[src/rtl/reg_file_pkg.sv]
// Shared pipeline constants for the register file and its scoreboard.
// Holds the default data width, the register index width, the hard-wired
// zero register index and the bit positions inside the WB control pair.
package reg_file_pkg;

    localparam int unsigned DATA_WIDTH = 32;
    localparam int unsigned REG_IDX_W  = 5;

    localparam logic [REG_IDX_W-1:0] ZERO_REG = '0;

    // WB control pair bit positions
    localparam int unsigned REGWRITE = 0;
    localparam int unsigned MEMTOREG = 1;

endpackage

[src/rtl/reg_file_scoreboard.sv]
// reg_scoreboard: one busy bit per architectural register.
// A set marks a register as having an outstanding producer; a clear retires
// it on writeback. Set wins over clear on the same index so a newer producer
// issued on the writeback edge stays tracked. Register 0 is never busy.
// Ports:
//   clk, rst_n         clock, asynchronous active-low reset
//   set_en, set_idx    mark set_idx busy at next edge
//   clr_en, clr_idx    clear busy[clr_idx] at next edge
//   rd_a_idx, rd_b_idx lookup indices
//   busy_a, busy_b     raw busy bits for the lookup indices
module reg_scoreboard
    import reg_file_pkg::*;
#(
    parameter int unsigned NUM_REGS = 32
) (
    input  logic                 clk,
    input  logic                 rst_n,
    input  logic                 set_en,
    input  logic [REG_IDX_W-1:0] set_idx,
    input  logic                 clr_en,
    input  logic [REG_IDX_W-1:0] clr_idx,
    input  logic [REG_IDX_W-1:0] rd_a_idx,
    input  logic [REG_IDX_W-1:0] rd_b_idx,
    output logic                 busy_a,
    output logic                 busy_b
);

    logic [NUM_REGS-1:0] busy_q;
    logic [NUM_REGS-1:0] busy_d;

    always_comb begin
        busy_d = busy_q;
        if (clr_en) begin
            busy_d[clr_idx] = 1'b0;
        end
        // Applied after the clear so that set wins on a collision.
        if (set_en) begin
            busy_d[set_idx] = 1'b1;
        end
        busy_d[ZERO_REG] = 1'b0;
    end

    always_ff @(posedge clk or negedge rst_n) begin
        if (!rst_n) begin
            busy_q <= '0;
        end else begin
            busy_q <= busy_d;
        end
    end

    assign busy_a = busy_q[rd_a_idx];
    assign busy_b = busy_q[rd_b_idx];

endmodule

[src/rtl/reg_file.sv]
// reg_file: architectural register file with write-before-read bypass and a
// busy scoreboard that raises hazard_stall while a source awaits writeback.
// Ports:
//   clk, rst_n                          clock, asynchronous active-low reset
//   wb_reg_write, wb_write_reg, wb_data writeback port
//   id_rs, id_rt                        decode source indices
//   rs_data, rt_data                    combinational read data (bypassed)
//   issue_valid, issue_rd               decode issue of a register producer
//   rs_busy, rt_busy, hazard_stall      dependency status of the sources
module reg_file
#(
    parameter int unsigned DATA_WIDTH = reg_file_pkg::DATA_WIDTH,
    parameter int unsigned NUM_REGS   = 32
) (
    input  logic                              clk,
    input  logic                              rst_n,
    input  logic                              wb_reg_write,
    input  logic [reg_file_pkg::REG_IDX_W-1:0] wb_write_reg,
    input  logic [DATA_WIDTH-1:0]             wb_data,
    input  logic [reg_file_pkg::REG_IDX_W-1:0] id_rs,
    input  logic [reg_file_pkg::REG_IDX_W-1:0] id_rt,
    output logic [DATA_WIDTH-1:0]             rs_data,
    output logic [DATA_WIDTH-1:0]             rt_data,
    input  logic                              issue_valid,
    input  logic [reg_file_pkg::REG_IDX_W-1:0] issue_rd,
    output logic                              rs_busy,
    output logic                              rt_busy,
    output logic                              hazard_stall
);
    import reg_file_pkg::*;

    logic [DATA_WIDTH-1:0] regs_q [NUM_REGS];

    logic wb_hit;
    logic rs_hit;
    logic rt_hit;
    logic eff_issue;
    logic sb_busy_rs;
    logic sb_busy_rt;

    assign wb_hit = wb_reg_write && (wb_write_reg != ZERO_REG);
    assign rs_hit = wb_hit && (wb_write_reg == id_rs);
    assign rt_hit = wb_hit && (wb_write_reg == id_rt);

    always_ff @(posedge clk or negedge rst_n) begin
        if (!rst_n) begin
            for (int i = 0; i < NUM_REGS; i++) begin
                regs_q[i] <= '0;
            end
        end else if (wb_hit) begin
            regs_q[wb_write_reg] <= wb_data;
        end
    end

    // Register 0 is forced to zero on the read side; a same-cycle writeback
    // is forwarded so decode sees the value being retired this cycle.
    always_comb begin
        rs_data = '0;
        if (id_rs != ZERO_REG) begin
            rs_data = rs_hit ? wb_data : regs_q[id_rs];
        end
    end

    always_comb begin
        rt_data = '0;
        if (id_rt != ZERO_REG) begin
            rt_data = rt_hit ? wb_data : regs_q[id_rt];
        end
    end

    // A source retiring this cycle is already satisfied by the bypass.
    assign rs_busy      = sb_busy_rs && !rs_hit && (id_rs != ZERO_REG);
    assign rt_busy      = sb_busy_rt && !rt_hit && (id_rt != ZERO_REG);
    assign hazard_stall = rs_busy || rt_busy;

    // Stalled issues are dropped so the scoreboard only tracks real producers.
    assign eff_issue = issue_valid && !hazard_stall && (issue_rd != ZERO_REG);

    reg_scoreboard #(
        .NUM_REGS (NUM_REGS)
    ) u_scoreboard (
        .clk      (clk),
        .rst_n    (rst_n),
        .set_en   (eff_issue),
        .set_idx  (issue_rd),
        .clr_en   (wb_hit),
        .clr_idx  (wb_write_reg),
        .rd_a_idx (id_rs),
        .rd_b_idx (id_rt),
        .busy_a   (sb_busy_rs),
        .busy_b   (sb_busy_rt)
    );

endmodule

[config.mk]
export PLATFORM = asap7
export DESIGN_NAME = reg_file
export DESIGN_NICKNAME = d
export VERILOG_FILES = /design/src/rtl/reg_file_pkg.sv /design/src/rtl/reg_file_scoreboard.sv /design/src/rtl/reg_file.sv
export SDC_FILE = /design/constraint.sdc
export NUM_CORES = 2
export LEC_CHECK = 0
export ABC_AREA = 1
export BUFFER_PORTS_ARGS = -buffer_cell BUFx4_ASAP7_75t_R
export CAP_MARGIN = 20
export CELL_PAD_IN_SITES_DETAIL_PLACEMENT = 1
export CELL_PAD_IN_SITES_GLOBAL_PLACEMENT = 1
export CORE_MARGIN = 0.5
export CORE_UTILIZATION = 50
export CORNER = BC
export DETAILED_ROUTE_END_ITERATION = 10
export HOLD_SLACK_MARGIN = 6.0
export PLACE_DENSITY_LB_ADDON = 0.1
export SKIP_LAST_GASP = 1
export SLEW_MARGIN = 20
export SYNTH_ARGS = -nofsm -noshare
export SYNTH_HDL_FRONTEND = slang
export SYNTH_SLANG_ARGS = --single-unit
export TNS_END_PERCENT = 30
[constraint.sdc]
# times in ps, capacitances in fF
create_clock -name clk -period 323 [get_ports clk]
set_input_delay 48.45 -clock clk [delete_from_list [all_inputs] [get_ports clk]]
set_output_delay 48.45 -clock clk [all_outputs]
set_load 1 [all_outputs]
## Word level (Yosys, flattened, before mapping)

Cells that the tools add are included.

- Flip-flop bits (word level): 1055
- Input bits: 56
- Output and inout bits: 67
- Word-level logic and storage cells: 94

- Order comparisons: 10
- Eq/ne operators: 2
- Muxes and demuxes: 23
- Bitwise operators: 6
- Reductions and logical operators: 20

Operators by type and width:

| operator | number |
|---|---|
| $bwmux 1024 | 1 |
| $mux 32 | 11 |
| $bmux 32 s5 | 2 |
| $demux 32 s5 | 1 |
| $and 32x32->32 | 1 |
| $not 32->32 | 1 |
| $or 32x32->32 | 1 |
| $lt 5x6->1 const B | 4 |
| $reduce_bool 5->1 | 4 |
| $ge 6x6->1 const B | 3 |
| $not 5->6 | 3 |
| $logic_and 1x1->1 | 12 |
| $bmux 1 s5 | 2 |
| $demux 1 s5 | 2 |
| $eq 5x5->1 | 2 |
| $ge 5x1->1 const B | 2 |
| $lt 6x1->1 const B | 1 |
| $mux 1 | 4 |
| $logic_not 1->1 | 3 |
| $logic_or 1x1->1 | 1 |

## Longest topological paths before layout

- Depth in word-level cells: 11
- Depth in mapped cells: 13
- Gate-level depth less buffers: 10

## Hierarchy

Synthesis repeated with hierarchy kept, for this count alone.

- Cell total of the unflattened synthesis: 8130
- Area total of the unflattened synthesis: 1044.803 um^2

By module, submodules not included:

| module | times used | cells an instance | area each (um^2) | seq. area each (um^2) |
|---|---|---|---|---|
| reg_file | 1 | 7830 | 1008.542 | 376.047 |
| reg_scoreboard | 1 | 300 | 36.260 | 11.751 |

## Least setup slack after synthesis

OpenSTA, ideal clock, no wires.

- Path kind: input-to-output
- Start point: input id_rs[1] (netlist name)
- End point: output rs_data[29]
- Arrival time: 216.9 ps
- Required time: 274.6 ps
- Path slack: 57.6 ps
- Cell stages on the path: 9
- Path buffers: 4
- Path through: BUFx3 > NOR2x2 > BUFx3 > BUFx3 > BUFx3 > AO22x1 > OAI21x1 > AND4x1 > OAI21x1

- Cells in the longest elaborated chain, start to end: 6
- Elaborated cells on any way between the ends: 9
- Those cells by class: 1 x eq/ne; 5 x mux; 1 x bitwise; 2 x reduce/logical

RTL lines:

| what | line | text |
|---|---|---|
| start, declared | reg_file.sv:20 | `input logic [reg_file_pkg::REG_IDX_W-1:0] id_rs,` |
| $not 5->6 (not written as such) | reg_file.sv:60 | `rs_data = rs_hit ? wb_data : regs_q[id_rs];` |
| $bmux 32 s5 | reg_file.sv:60 |  |
| $mux 32 (not written as such) (2 in series) | reg_file.sv:60 |  |
| $mux 32 | reg_file.sv:60 |  |
| $mux 32 (*) | reg_file.sv:59 | `if (id_rs != ZERO_REG) begin` |
| end, declared | reg_file.sv:22 | `output logic [DATA_WIDTH-1:0] rs_data,` |

Mark *: on every way between the ends. The rest lies on a longest branch, timed or not. The select of a mux whose other input is x is not followed.

## Worst setup path after layout

- Start point: input id_rs[1] (netlist name)
- End point: output rs_data[31]

Same word-level chain as after synthesis.

==> results.cfg <==
[route]
wire_per_inst_um = 3.86
final_antenna_net_count = 0
m4WireLength_um = 5940
route.m3.wl_um = 16900
routed_wl_um = 34500
route.vias.total = 81100
wirelength_m2_um = 10800
viasPerCell = 9.07
drt_iter0_markers = 2105
drc = 0
drtPass1Iterations = 4

[logic_synthesis]
syn_avg_cell_area_um2 = 0.130
synth_cell_types = 40
synthFlopType = DFFASRHQNx1
yosysMostFrequentCell = AO21x1
synth_seq_cells = 1023
syn_area_um2 = 954
synthCells = 7348
async_flop_share = 1.00
synth_area_leaders = DFFASRHQNx1 (41%), AO21x1 (14%), NOR2x1 (8.2%)
synth_warnings = 1
synth_top_area_share = 0.407
synth_commonest_cells = AO21x1 (1543), DFFASRHQNx1 (1023), NOR2x1 (898)
ys_seq_area_frac = 0.407
synth_top_cell_by_area = DFFASRHQNx1

[timing]
fin_hold_ws_ps = 16.9
grt_setup_unrepaired = yes
slew_headroom = 0.246
tightest_slew_ps = 241
period_share = 1.03
max_freq_mhz = 3010
clock_skew_ps = 4.56
setup_viol = 35
hold_viol = 0
finalSetupTns_ps = -94.1
setup_slack_ps = -8.83
slew_violations = 0
fin_crit_ps = 332

[placed_design]
gp_congestion = 0.619
dpl_worst_slack_ps = -9.54
hpwl_um = 22800
io_buffers = 122

[clocking]
h-tree-depth = 2
cts_sinks = 1023
root_buffer = BUFx16f
path_clk_slew_ps = 18
clk_latency_ps = 82
cts_made_buffers = 56
cts_tree = done
clk_path_buf_depth = 3

[worst_setup_path]
worstPathArrival_ps = 283
path_class = in2out
cp.required_ps = 275
crit_path_frequent_cell = BUFx6f
max_stage_delay_ps = 29
crit_path_max_fanout = 24
path_cells = BUFx6f, NOR2x2, BUFx6f, BUFx6f, BUFx16f, AO22x2, OA21x2, OR3x1, NOR2x1, OAI21x1, BUFx4
crit_slowest_cell = AO22x2
start_kind = input port
r2r_slack_ps = 101
endpoint_kind = primary output

[global_route]
grt_pass1_wl_um = 47400
grt_pass1_vias = 68900
gr-total-overflow = 0
grtUsageTotal = 0.200
grt_max_degree = 74

[floorplanning]
die_width_um = 44.7
core-area_um2 = 1890
dieArea_um2 = 2000
die_h_um = 44.7
start_util = 0.503
num_rows = 161
ios = 123

[power]
seqPwrFrac = 0.398
p_clk_frac = 0.298
ir_worst_vdd_mv = 13.0
power_leakage_nw = 535
p_sw_mw = 5.10
p_sw_frac = 0.333
combPwrFrac = 0.304
p_per_area_nw_per_um2 = 14300
p_int_mw = 10.2

[final_layout]
drive_above_1_share = 0.193
fillers = 13600
diodes = 0
fin_nets = 8540
multi_input_comb_area_um2 = 479
seq_area_um2 = 388
area_growth_pct = 12.7

[flow_run]
cap_violations = 0

[status]
failed_checks = negative setup slack
status = complete, but fails checks

[hold_path]
hold_path_class = in2async
## layout by cell type, fill, tap and decap left out, types with 18 or more instances in the layout
cell type,synthesis,final
NOR2x1,898,892
OAI21x1,292,292
NAND2x1,573,548
AOI221x1,63,63
OA211x2,19,19
BUFx4,2,110
BUFx24,0,59
AOI21x1,175,175
AO21x1,1543,1543
AO32x1,39,39
DFFASRHQNx1,1023,1023
BUFx2,611,99
AND2x2,18,18
AO22x2,0,28
OA22x2,27,27
OR3x1,48,48
BUFx12f,0,20
BUFx4f,14,19
BUFx6f,6,191
AOI22x1,82,82
NAND3x1,23,23
AO221x1,52,52
NAND2x2,1,26
AND3x1,37,37
OAI22x1,38,38
AO22x1,175,147
OR5x1,24,24
TIEHIx1,1,1023
BUFx3,59,308
AND4x1,18,18
INVx1,810,802
OA21x2,632,632
## state kept, by name (all words and copies together), names as in the netlist
signal               count
regs_q                 992
u_scoreboard.busy_q     31
## final cells by class
| class | count | area share |
|---|---|---|
| Clock inverter | 23 | 0.00206 |
| Tap cell | 403 | 0.0109 |
| Sequential cell | 1023 | 0.361 |
| Multi-Input combinational cell | 4812 | 0.446 |
| Timing Repair Buffer | 751 | 0.0781 |
| Clock buffer | 82 | 0.0267 |
| Inverter | 817 | 0.0337 |
| Tie cell | 1023 | 0.0416 |
## worst max-delay path, delay by kind of cell
kind	cells	cell delay, ps
buf+inv	5	79
simple gates	3	59
compound gates	3	55
## layer usage
| layer | global-route usage | part of all wire |
|---|---|---|
| M2 | 0.475 | 0.31 |
| M3 | 0.417 | 0.49 |
| M4 | 0.0584 | 0.17 |
| M5 | 0.0314 | 0.024 |
| M6 | 0 | 0.00035 |
| M7 | 0 | 0.000029 |
## through the flow
| stage | utilization | instance area (um^2) | std cells | power, mW |
|---|---|---|---|---|
| final | 0.567 | 1070 | 8934 | 15.3 |
| after global placement | 0.543 | 1030 | 8689 | 10.6 |
| after detailed placement | 0.543 | 1030 | 8689 | 10.6 |
| after global routing | 0.567 | 1070 | 8934 | 15.6 |
| after floorplan | - | 998 | 8370 | 9.76 |
| after CTS | 0.563 | 1070 | 8890 | 15.2 |
## power by group through the flow
stage / logic [mW] / registers (mW) / clock network [mW]
after floorplan: 3.69 / 6.08 / 0
after global placement: 4.42 / 6.16 / 0
after detailed placement: 4.47 / 6.18 / 0
after CTS: 4.53 / 6.09 / 4.53
after global routing: 4.82 / 6.14 / 4.67
final: 4.66 / 6.10 / 4.56
## final timing paths
kind / from / end / cells after the start
min in group clk: wb_data[12] / regs_q[748] / 3
worst min register to register: u_scoreboard.busy_q[12] / u_scoreboard.busy_q[12] / 2
max in group asynchronous: rst_n / regs_q[941] / 5
worst max-delay path: id_rs[1] / rs_data[31] / 11
worst min-delay path: rst_n / regs_q[185] / 4
worst max register to register: u_scoreboard.busy_q[14] / u_scoreboard.busy_q[18] / 12
## timing repair
action | CTS | global route
pin swaps | 4 | 46
setup buffers | 5 | 36
endpoints found under the setup margin | 34 | 64
endpoints found under the hold margin | 548 | 5
hold buffers | 91 | 1
gates cloned | 0 | 7
gates resized for setup | 8 | 95
## kinds of logic (layout without fill, tap and decap cells)
group	count (synthesis)	count (layout)	synth area share
DFF	1023	1023	0.407
other	1	1023	0.0000459
buffers and inverters	1512	1673	0.0929
xor gates and xnor gates	10	10	0.00168
AOI/OAI and AO/OA	3145	3145	0.343
and+or+nand+nor	1657	1657	0.156
Power figures use the tool's default switching activity.
